### src/rtl/clkmon_sync_edge.sv
// Two-flop synchroniser plus a third flop for rising-edge detect on an asynchronous input.
// o_rise is a one-cycle pulse in the i_clk domain for each rising edge of i_async.
module sync_edge (
    input  logic i_clk,
    input  logic i_rst,
    input  logic i_async,
    output logic o_rise
);

    logic r_s1_p0;
    logic r_s2_p1;
    logic r_s3_p2;

    always_ff @(posedge i_clk) begin
        if (i_rst) begin
            r_s1_p0 <= 1'b0;
            r_s2_p1 <= 1'b0;
            r_s3_p2 <= 1'b0;
        end else begin
            r_s1_p0 <= i_async;
            r_s2_p1 <= r_s1_p0;
            r_s3_p2 <= r_s2_p1;
        end
    end

    assign o_rise = r_s2_p1 & ~r_s3_p2;

endmodule

### src/rtl/clkmon.sv
// Measures the period of a slow clock in i_clk cycles, tracks lock against c_div,
// and flags loss of lock and a stalled input.
module clkmon #(
    parameter  int c_div      = 4,
    parameter  int c_tol      = 1,
    parameter  int c_lock_cnt = 4,
    localparam int W          = $clog2(2 * c_div + 1)
) (
    input  logic         i_clk,
    input  logic         i_rst,
    input  logic         i_sclk,
    output logic [W-1:0] o_period,
    output logic         o_period_valid,
    output logic         o_locked,
    output logic         o_err,
    output logic         o_stall
);

    localparam int c_max = 2 * c_div;
    localparam int GW    = $clog2(c_lock_cnt + 1);
    localparam logic [GW-1:0] LOCK_G = GW'(c_lock_cnt);

    typedef enum logic [1:0] {
        ST_IDLE   = 2'd0,
        ST_ACQ    = 2'd1,
        ST_LOCKED = 2'd2
    } state_t;

    state_t          r_state, state_nxt;
    logic [W-1:0]    r_count, count_nxt, m;
    logic [GW-1:0]   r_good, good_nxt;
    logic            e, sat;
    logic [W-1:0]    period_nxt;
    logic            valid_nxt, locked_nxt, err_nxt, stall_nxt;

    function automatic logic is_good(input logic [W-1:0] p);
        int d;
        d = int'(p) - c_div;
        return (d <= c_tol) && (d >= -c_tol);
    endfunction

    sync_edge u_sync (
        .i_clk  (i_clk),
        .i_rst  (i_rst),
        .i_async(i_sclk),
        .o_rise (e)
    );

    assign m   = r_count + W'(1);
    // Saturation is the cycle the counter would step onto c_max; an edge in that cycle wins.
    assign sat = !e && (r_count == W'(c_max - 1));

    always_ff @(posedge i_clk) begin
        if (i_rst) begin
            r_state        <= ST_IDLE;
            r_count        <= '0;
            r_good         <= '0;
            o_period       <= '0;
            o_period_valid <= 1'b0;
            o_locked       <= 1'b0;
            o_err          <= 1'b0;
            o_stall        <= 1'b0;
        end else begin
            r_state        <= state_nxt;
            r_count        <= count_nxt;
            r_good         <= good_nxt;
            o_period       <= period_nxt;
            o_period_valid <= valid_nxt;
            o_locked       <= locked_nxt;
            o_err          <= err_nxt;
            o_stall        <= stall_nxt;
        end
    end

    always_comb begin
        state_nxt = r_state;
        good_nxt  = r_good;
        count_nxt = r_count;
        if (e) begin
            count_nxt = '0;
            case (r_state)
                ST_IDLE: begin
                    state_nxt = ST_ACQ;
                    good_nxt  = '0;
                end
                ST_ACQ: begin
                    if (is_good(m)) begin
                        good_nxt = r_good + GW'(1);
                        if (r_good + GW'(1) == LOCK_G) state_nxt = ST_LOCKED;
                    end else begin
                        good_nxt = '0;
                    end
                end
                ST_LOCKED: begin
                    if (!is_good(m)) begin
                        state_nxt = ST_ACQ;
                        good_nxt  = '0;
                    end
                end
                default: begin
                    state_nxt = ST_IDLE;
                    good_nxt  = '0;
                end
            endcase
        end else begin
            if (r_count != W'(c_max)) count_nxt = r_count + W'(1);
            if (sat) begin
                state_nxt = ST_IDLE;
                good_nxt  = '0;
            end
        end
    end

    always_comb begin
        period_nxt = o_period;
        valid_nxt  = 1'b0;
        stall_nxt  = o_stall;
        locked_nxt = (state_nxt == ST_LOCKED);
        err_nxt    = (r_state == ST_LOCKED) && (state_nxt != ST_LOCKED);
        if (e) begin
            stall_nxt = 1'b0;
            if (r_state != ST_IDLE) begin
                period_nxt = m;
                valid_nxt  = 1'b1;
            end
        end else if (sat) begin
            stall_nxt = 1'b1;
        end
    end

endmodule
### config.mk
export PLATFORM = ihp-sg13g2
export DESIGN_NAME = clkmon
export DESIGN_NICKNAME = d
export VERILOG_FILES = /design/src/rtl/clkmon_sync_edge.sv /design/src/rtl/clkmon.sv
export SDC_FILE = /design/constraint.sdc
export NUM_CORES = 1
export LEC_CHECK = 0
export BUFFER_PORTS_ARGS = -buffer_cell sg13g2_buf_2
export CAP_MARGIN = 20
export CORE_MARGIN = 24
export CORE_UTILIZATION = 30
export CTS_CLUSTER_DIAMETER = 200
export DETAILED_ROUTE_END_ITERATION = 8
export PLACE_DENSITY = 0.57
export RECOVER_POWER = 50
export SYNTH_ARGS = -nofsm -noshare
export SYNTH_HDL_FRONTEND = slang
export SYNTH_HIERARCHICAL = 1
export SYNTH_SLANG_ARGS = --single-unit
### constraint.sdc
create_clock -name i_clk -period 1.1 [get_ports i_clk]
set_input_delay 0.055 -clock i_clk [delete_from_list [all_inputs] [get_ports i_clk]]
set_output_delay 0.055 -clock i_clk [all_outputs]
set_load 0.01 [all_outputs]
==> flow_metrics.tcl, run 1 <==
set metrics [dict create \
    required_ps 1150 \
    tightest_slew_ps 376 \
    dpl.hpwl_um 1860 \
    avgSynthCellArea_sq_um 17.2 \
    tns_ps 0 \
    synth.most_common_cell "dfrbpq_1" \
    post_route_cells_drive_above_1_share_pct 10.4 \
    clk_pin_slew_ps 40 \
    drt_iter0_drc 22 \
    syn_inst 99 \
    max_freq_ghz 0.990 \
    grt_max_degree 9 \
    grt_usage_pct 2.40 \
    num_rows 19 \
    areaGrowthSynthToFinish_pct 16.8 \
    synth.top_cell.area_share_pct 57.4 \
    synth_flop_cell "dfrbpq_1" \
    whs_ps 23.4 \
    cts_tree "done" \
    ir_drop_mv 4.29 \
    drv_fanout 0 \
    viasPerCell 5.24 \
    initial_utilization_pct 31.5 \
    nets 140 \
    clock_sinks 20 \
    criticalPathCategory "flop to flop" \
    synth_top_cell_by_area "dfrbpq_1" \
    avgRoutedWirePerCell_um 18.1 \
    total_leakage_power_uw 0.217 \
    final_antenna_net_count 0 \
    wirelength_um 2440 \
    syn_area_sq_um 1710 \
    die_y_um 123 \
    finalCritPeriodShare_pct 91.8 \
    synth.yosys.seq_area_share_pct 57.4 \
    setup_viol 0 \
    num_antenna_cells 0 \
    rsz0062_at_grt "false" \
    drc 0 \
    grt.overflow.total 0 \
    synth_area_leaders "dfrbpq_1 57%, nor2_1 6.8%, a21oi_1 4.3%" \
    root_buffer "buf_4" \
    cts_hold_buffers 0 \
    status "finished, final reports clean" \
    port_buffers 10 \
    crit_arrival_ps 1060 \
    antenna_found_initial 0 \
    period_minus_slack_ps 1010 \
    ioPinCount 11 \
    grt_pass1_wl_um 3980 \
    path_max_fanout 6 \
    cts_inserted_buffers 5 \
    cts_max_path_buffers 2 \
    clkLatencyLatePin_ps 180 \
    skew_ps 1.70 \
    cp-start-kind "flop" \
    final_hold_viol_count 0 \
    synth_seq_cells 20 \
    power.density_nw_per_um2 707 \
    max_cap_viol_count 0 \
    dieArea_sq_um 15200 \
    slew_headroom_pct 85.0 \
    crit_path_end_kind "flop" \
    final_max_slew_viol_count 0 \
    yosys-top-cells-count "20 x dfrbpq_1, 16 x nor2_1, 8 x a21oi_1, 7 x inv_1, 7 x o21ai_1" \
    design.core.area_sq_um 5410 \
    drt_first_pass_iters 4 \
    nFillCells 363 \
    synth_warnings 4 \
    gp_congestion 0.468 \
    die_x_um 123 \
    htree_levels 2 \
    ys_types 26 \
    grt_pass1_vias 729 \
    nWellTaps 0 \
    vias 708 \
    hold_class "input port to flop" \
]
layout by cell type (no fill, tap or decap):
cell type	count
inv_1	7
nand2b_1	1
a21oi_1	8
nand2_1	4
dfrbpq_2	1
tiehi	20
nor2b_1	4
and2_1	1
buf_4	5
nor2b_2	4
nor2_1	16
o21ai_1	7
buf_2	1
nor3_1	3
mux2_1	1
a221oi_1	1
or2_1	2
xnor2_1	3
nand4_1	1
buf_1	15
and3_1	2
inv_2	2
nand3_1	3
dfrbpq_1	19
nand2b_2	1
a22oi_1	2
and4_1	1
layer usage:
| metal | track usage [%] | up-vias | wire (um) |
|---|---|---|---|
| Metal5 | 0 | - | 0 |
| Metal4 | 0 | 0 | 38 |
| Metal3 | 4.04 | 14 | 1110 |
| Metal2 | 5.75 | 299 | 1300 |
| Metal1 | - | 395 | - |
state kept, by name (all words and copies together) (netlist names):
register        cells
r_state             2
u_sync/r_s1_p0      1
r_good              3
o_err               1
r_count             4
u_sync/r_s2_p1      1
u_sync/r_s3_p2      1
o_stall             1
o_locked            1
o_period_valid      1
o_period            4
through the flow:
step	power, uW	setup slack [ps]	instance area, sq um	instances	utilization (%)
5_1_grt	1460	10.6	1990	135	36.8
3_3_place_gp	1090	115	1910	127	35.3
3_5_place_dp	1090	68.8	1910	127	35.3
4_1_cts	1420	47.1	1980	132	36.6
6_report	1410	89.8	1990	135	36.8
2_1_floorplan	1080	183	1840	117	-
path summary, 6_finish.rpt:
| kind | start | end | slack [ps] | cells after the start |
|---|---|---|---|---|
| worst max-delay path | r_count[2]$_SDFFE_PP0P_ | r_good[1]$_SDFFE_PP0P_ | 90 | 5 |
| worst min register to register | u_sync/r_s1_p0$_SDFF_PP0_ | u_sync/r_s2_p1$_SDFF_PP0_ | 270 | 1 |
| worst min-delay path | i_sclk | u_sync/r_s1_p0$_SDFF_PP0_ | 20 | 2 |
| worst max register to register | r_count[2]$_SDFFE_PP0P_ | r_good[1]$_SDFFE_PP0P_ | 90 | 5 |
kinds of logic after synthesis:
group,Yosys count,synth area share (%)
compound gates,18,10.1
flops,20,57.4
xor+xnor,3,2.55
buf+inv,12,5.43
mux,1,1.06
other cells,2,0.851
simple gates,43,22.6
where the power goes:
part | total, uW | internal (uW) | switching [uW]
sequential | 1020 | 1010 | 12.1
clock | 321 | 167 | 154
combinational | 69.9 | 27.9 | 42.0
total | 1410 | 1200 | 208
area by class of cell:
cell class	instances	area, sq um	area share (%)
multi-input combinational	65	622	31.2
inverter	9	52.6	2.64
tie	20	145	7.29
timing repair buffer	16	118	5.92
clock buffer	5	72.6	3.64
sequential	20	982	49.3
repair_timing:
item	in CTS	in global routing
setup buffers	0	3
setup endpoints to repair	0	4
gates resized for setup	0	2
worst max-delay path, stage by stage (launching register included):
cell      delay, ps
dfrbpq_1        220
nor2b_2         130
a22oi_1         160
o21ai_1         190
a21oi_1          70
o21ai_1         100
Power figures use the tool's default switching activity.
==> inputs of run 2 (changes only) <==
--- a/config.mk
+++ b/config.mk
@@ -9,6 +9,7 @@
 export CAP_MARGIN = 20
 export CORE_MARGIN = 24
 export CORE_UTILIZATION = 30
+export CTS_BUF_LIST = sg13g2_buf_8
 export CTS_CLUSTER_DIAMETER = 200
 export DETAILED_ROUTE_END_ITERATION = 8
 export PLACE_DENSITY = 0.57
==> run 2 against run 1 <==
Clock power grew 60%; clock skew is essentially flat; die area is the same; first-iteration DRC count grew 18%; worst hold slack gained 48 ps; power grew 14%; critical endpoint unchanged; utilization grew 0.84 points; sequential power is essentially flat; highest routed layer unchanged; non-clock buffer count is the same; routed wire length is essentially flat; critical path depth is the same; worst setup slack lost 0.69 ps; largest cell class unchanged.
==> flow_metrics.tcl, run 2 (same netlist as run 1, synthesis figures left out) <==
set metrics [dict create \
    status "finished, final reports clean" \
    max_cap_viol_count 0 \
    rsz0062_at_grt "false" \
    grt_pass1_vias 731 \
    crit_path_end_kind "flop" \
    slew_headroom_pct 85.1 \
    cts_max_path_buffers 2 \
    die_x_um 123 \
    nFillCells 357 \
    final_hold_viol_count 0 \
    tns_ps 0 \
    port_buffers 10 \
    cpMostUsedCell "o21ai_1" \
    dp_cells 127 \
    ir_drop_mv 5.58 \
    crit_arrival_ps 1010 \
    criticalPathCategory "flop to flop" \
    drv_fanout 0 \
    viasPerCell 5.33 \
    wl_metal2_um 1260 \
    cp-start-kind "flop" \
    max_freq_ghz 0.989 \
    grt_usage_pct 2.43 \
    fin_ws_ps 89.2 \
    power.total_uw 1600 \
    grt.overflow.total 0 \
    root_buffer "buf_8" \
    final_common_cell "tiehi" \
    cpPeakStageDelay_ps 220 \
    clock_sinks 20 \
    skew_ps 1.33 \
    avgRoutedWirePerCell_um 18.1 \
    die_y_um 123 \
    period_minus_slack_ps 1010 \
    vias 719 \
    metal3_length_um 1130 \
    tightest_slew_ps 375 \
    drt_first_pass_iters 4 \
    cts_tree "done" \
    path_max_fanout 6 \
    drt_iter0_drc 26 \
    design.core.area_sq_um 5410 \
    total_leakage_power_uw 0.217 \
    finalCritPeriodShare_pct 91.9 \
    wl_metal4_um 54 \
    power.density_nw_per_um2 787 \
    top_regs "o_period: 4 flops, r_count: 4 flops, r_good: 3 flops" \
    num_antenna_cells 0 \
    layoutNonFillerInstCount 135 \
    wirelength_um 2450 \
    nWellTaps 0 \
    dp_slack_ps 68.8 \
    post_route_cells_drive_above_1_share_pct 10.4 \
    holdPathStages 2 \
    grt_max_degree 9 \
    initial_utilization_pct 31.5 \
    htree_levels 2 \
    cp_slowest_cell "dfrbpq_1" \
    required_ps 1100 \
    cts_inserted_buffers 5 \
    final_max_slew_viol_count 0 \
    setup_viol 0 \
    drc 0 \
    gp_congestion 0.468 \
    num_rows 19 \
    clkLatencyLatePin_ps 140 \
    grt_pass1_wl_um 4000 \
    path_cells "nor2b_2 -> a22oi_1 -> o21ai_1 -> a21oi_1 -> o21ai_1" \
    clk_pin_slew_ps 20 \
    nets 140 \
    hold_class "input port to flop" \
    final_cell_mix "20 x tiehi, 19 x dfrbpq_1, 16 x nor2_1, 15 x buf_1, 8 x a21oi_1" \
    final_antenna_net_count 0 \
    areaGrowthSynthToFinish_pct 19.5 \
    antenna_found_initial 0 \
    worstRegToRegCells 5 \
    dpl.hpwl_um 1860 \
    ioPinCount 11 \
    whs_ps 71.6 \
    dieArea_sq_um 15200 \
]
[run 2: cell types whose count changed in the layout (fill, tap and decap cells not counted)]
cell,change
buf_8,+5
buf_4,-5
[run 2: layout make-up]
cell class	instances	area (sq um)	area share [%]
clock buffer	5	118	5.79
inverter	9	52.6	2.58
multi-input combinational	65	622	30.5
sequential	20	982	48.2
tie	20	145	7.12
timing repair buffer	16	118	5.79
[run 2: final timing paths]
check,start,endpoint,slack (ps)
max reg2reg,r_count[2]$_SDFFE_PP0P_,r_good[1]$_SDFFE_PP0P_,90
min reg2reg,u_sync/r_s1_p0$_SDFF_PP0_,u_sync/r_s2_p1$_SDFF_PP0_,260
max,r_count[2]$_SDFFE_PP0P_,r_good[1]$_SDFFE_PP0P_,90
min,i_sclk,u_sync/r_s1_p0$_SDFF_PP0_,70
[run 2: repair_timing]
action	in CTS	in global routing
endpoints found under the setup margin	0	4
resized for setup	0	2
hold buffers	0	0
setup buffers	0	3
[run 2: through the flow]
stage,util (%),cell area (sq um)
after global placement,35.3,1910
final,37.6,2040
after floorplan,-,1840
after global routing,37.6,2040
after detailed placement,35.3,1910
after CTS,37.4,2030
[run 2: critical path, delay by kind of cell, from the launching register on]
family | cells | cell delay, ps
compound gates | 4 | 530
flops | 1 | 220
simple gates | 1 | 130
[run 2: where the power goes]
group	switching [uW]	internal (uW)	total (uW)
sequential	12.7	1010	1020
clock	178	334	512
combinational	42.2	27.9	70.1
[run 2: metal layers]
| metal | vias up | global-route usage, % | part of all wire [%] |
|---|---|---|---|
| Metal1 | 396 | - | - |
| Metal2 | 315 | 5.57 | 51 |
| Metal3 | 8 | 4.27 | 46 |
| Metal5 | - | 0 | 0 |
| Metal4 | 0 | 0 | 2.2 |
==> inputs of run 3 (changes only) <==
--- a/config.mk
+++ b/config.mk
@@ -5,6 +5,7 @@
 export SDC_FILE = /design/constraint.sdc
 export NUM_CORES = 1
 export LEC_CHECK = 0
+export ABC_AREA = 1
 export BUFFER_PORTS_ARGS = -buffer_cell sg13g2_buf_2
 export CAP_MARGIN = 20
 export CORE_MARGIN = 24
==> run 3 against run 2 <==
Clock-buffer cell count unchanged; die area rose by 0.39%; global-route usage grew 0.10 points; routed wire length is 2.9% higher; design area up 4.5%; critical endpoint unchanged; critical path type unchanged; worst setup slack lost 14 ps.
==> flow_metrics.tcl, run 3 <==
set metrics [dict create \
    status "finished, final reports clean" \
    die_x_um 124 \
    skew_ps 0.680 \
    ys_types 20 \
    port_buffers 10 \
    dieArea_sq_um 15300 \
    criticalPathCategory "flop to flop" \
    syn_area_sq_um 1720 \
    grt.overflow.total 0 \
    dp_cells 134 \
    grt_max_degree 9 \
    num_rows 19 \
    clk_pin_slew_ps 20 \
    max_cap_viol_count 0 \
    nFillCells 366 \
    crit_arrival_ps 1040 \
    final_cell_mix "20 x tiehi, 19 x buf_1, 18 x dfrbpq_1, 12 x nand2_1, 12 x nor2_1" \
    utilization_pct 39.3 \
    grt_pass1_wl_um 4080 \
    synth_seq_cells 20 \
    crit_family "simple AND/OR/NAND/NOR gates" \
    dp_slack_ps 27.3 \
    top_regs "o_period: 4 flops, r_count: 4 flops, r_good: 3 flops" \
    syn_inst 102 \
    drt_iter0_drc 27 \
    crit_path_end_kind "flop" \
    synth_warnings 4 \
    synth_area_leaders "dfrbpq_1 57%, a21oi_1 6.3%, nand2_1 5.1%" \
    ioPinCount 11 \
    synth_top_cell_by_area "dfrbpq_1" \
    num_antenna_cells 0 \
    avgSynthCellArea_sq_um 16.8 \
    viasPerCell 4.82 \
    drt_first_pass_iters 4 \
    die_y_um 124 \
    cts_inserted_buffers 5 \
    drc 0 \
    initial_utilization_pct 31.7 \
    design.core.area_sq_um 5410 \
    layoutNonFillerInstCount 146 \
    synth.top_cell.area_share_pct 57.1 \
    vias 704 \
    total_leakage_power_uw 0.209 \
    whs_ps 53.4 \
    cts_max_path_buffers 2 \
    cp-start-kind "flop" \
    fin_ws_ps 74.7 \
    nWellTaps 0 \
    clock_sinks 20 \
    max_freq_ghz 0.975 \
    synth.yosys.seq_area_share_pct 57.1 \
    ir_drop_mv 3.76 \
    critPathBufInv 1 \
    drv_fanout 0 \
    final_hold_viol_count 0 \
    dpl.hpwl_um 1910 \
    required_ps 1120 \
    finalCritPeriodShare_pct 93.2 \
    period_minus_slack_ps 1030 \
    slew_headroom_pct 87.9 \
    grt_pass1_vias 728 \
    power.density_nw_per_um2 749 \
    tightest_slew_ps 303 \
    final_antenna_net_count 0 \
    yosys-top-cells-count "20 x dfrbpq_1, 12 x a21oi_1, 12 x nand2_1, 10 x nor2_1, 7 x inv_1" \
    setup_viol 0 \
    areaGrowthSynthToFinish_pct 24.0 \
    final_common_cell "tiehi" \
    final_max_slew_viol_count 0 \
    cpMostUsedCell "nand2_2" \
    synth_flop_cell "dfrbpq_1" \
    wirelength_um 2520 \
    antenna_found_initial 0 \
    root_buffer "buf_8" \
    path_cells "nand2_2 -> nor2b_2 -> nor2b_1 -> nor2_2 -> nand4_1 -> buf_2 -> nand2_2 -> nand2_1 -> a21oi_2" \
    cpPeakStageDelay_ps 200 \
    grt_usage_pct 2.53 \
    clkLatencyLatePin_ps 140 \
    nets 151 \
    post_route_cells_drive_above_1_share_pct 16.4 \
    htree_levels 2 \
    cts_tree "done" \
    path_max_fanout 6 \
    gp_congestion 0.480 \
    hold_class "input port to flop" \
    cp_slowest_cell "dfrbpq_2" \
    avgRoutedWirePerCell_um 17.2 \
    synth.most_common_cell "dfrbpq_1" \
]
[run 3: kinds of logic (layout without fill, tap and decap cells)]
family,count (synthesis),in the layout,synth area share [%]
XOR/XNOR,4,4,3.38
AO/OA/AOI/OAI,18,18,9.51
buffers and inverters,11,37,4.12
AND/OR/NAND/NOR,47,47,25.1
flip-flops,20,20,57.1
other,2,20,0.846
[run 3: where the power goes]
part | switching, uW | internal, uW
clock network | 179 | 334
registers | 7.08 | 1010
logic | 43.6 | 23.6
total | 229 | 1360
[run 3: path summary, 6_finish.rpt]
check,start,endpoint,slack [ps],cells past startpoint
setup / recovery,r_count[0]$_SDFFE_PP0P_,r_good[1]$_SDFFE_PP0P_,70,9
hold / removal,i_sclk,u_sync/r_s1_p0$_SDFF_PP0_,50,3
setup reg to reg,r_count[0]$_SDFFE_PP0P_,r_good[1]$_SDFFE_PP0P_,70,9
hold reg to reg,u_sync/r_s1_p0$_SDFF_PP0_,u_sync/r_s2_p1$_SDFF_PP0_,250,2
[run 3: timing repair]
action / CTS / global route
hold buffers: 0 / 0
setup endpoints to repair: 0 / 6
gates resized for setup: 0 / 5
setup buffers: 0 / 7
[run 3: through the flow]
step,setup TNS (ps),power (uW),instance area [sq um]
global placement,0,1080,1970
global route,-10.7,1650,2130
floorplan,0,1060,1850
CTS,0,1600,2080
detailed placement,0,1080,1970
finish,0,1590,2130
[run 3: metal layers]
| layer | part of all wire (%) | vias to the layer above | global-route usage (%) | routed length, um |
|---|---|---|---|---|
| Metal1 | - | 417 | - | - |
| Metal2 | 51 | 283 | 5.84 | 1290 |
| Metal3 | 48 | 4 | 4.41 | 1220 |
| Metal4 | 0.36 | 0 | 0 | 9 |
| Metal5 | 0 | - | 0 | 0 |
[run 3: worst min-delay path, stage by stage]
cell	delay, ps
buf_2	60
inv_2	30
nor2_2	20
[run 3: final cells by class]
cell class,instances,area [sq um],share of cell area [%]
clock buffers,5,118,5.54
inverters,11,65.3,3.07
multi-input cells,69,660,31.0
flip-flops and latches,20,983,46.2
tie cells,20,145,6.82
repair buffers,21,156,7.33
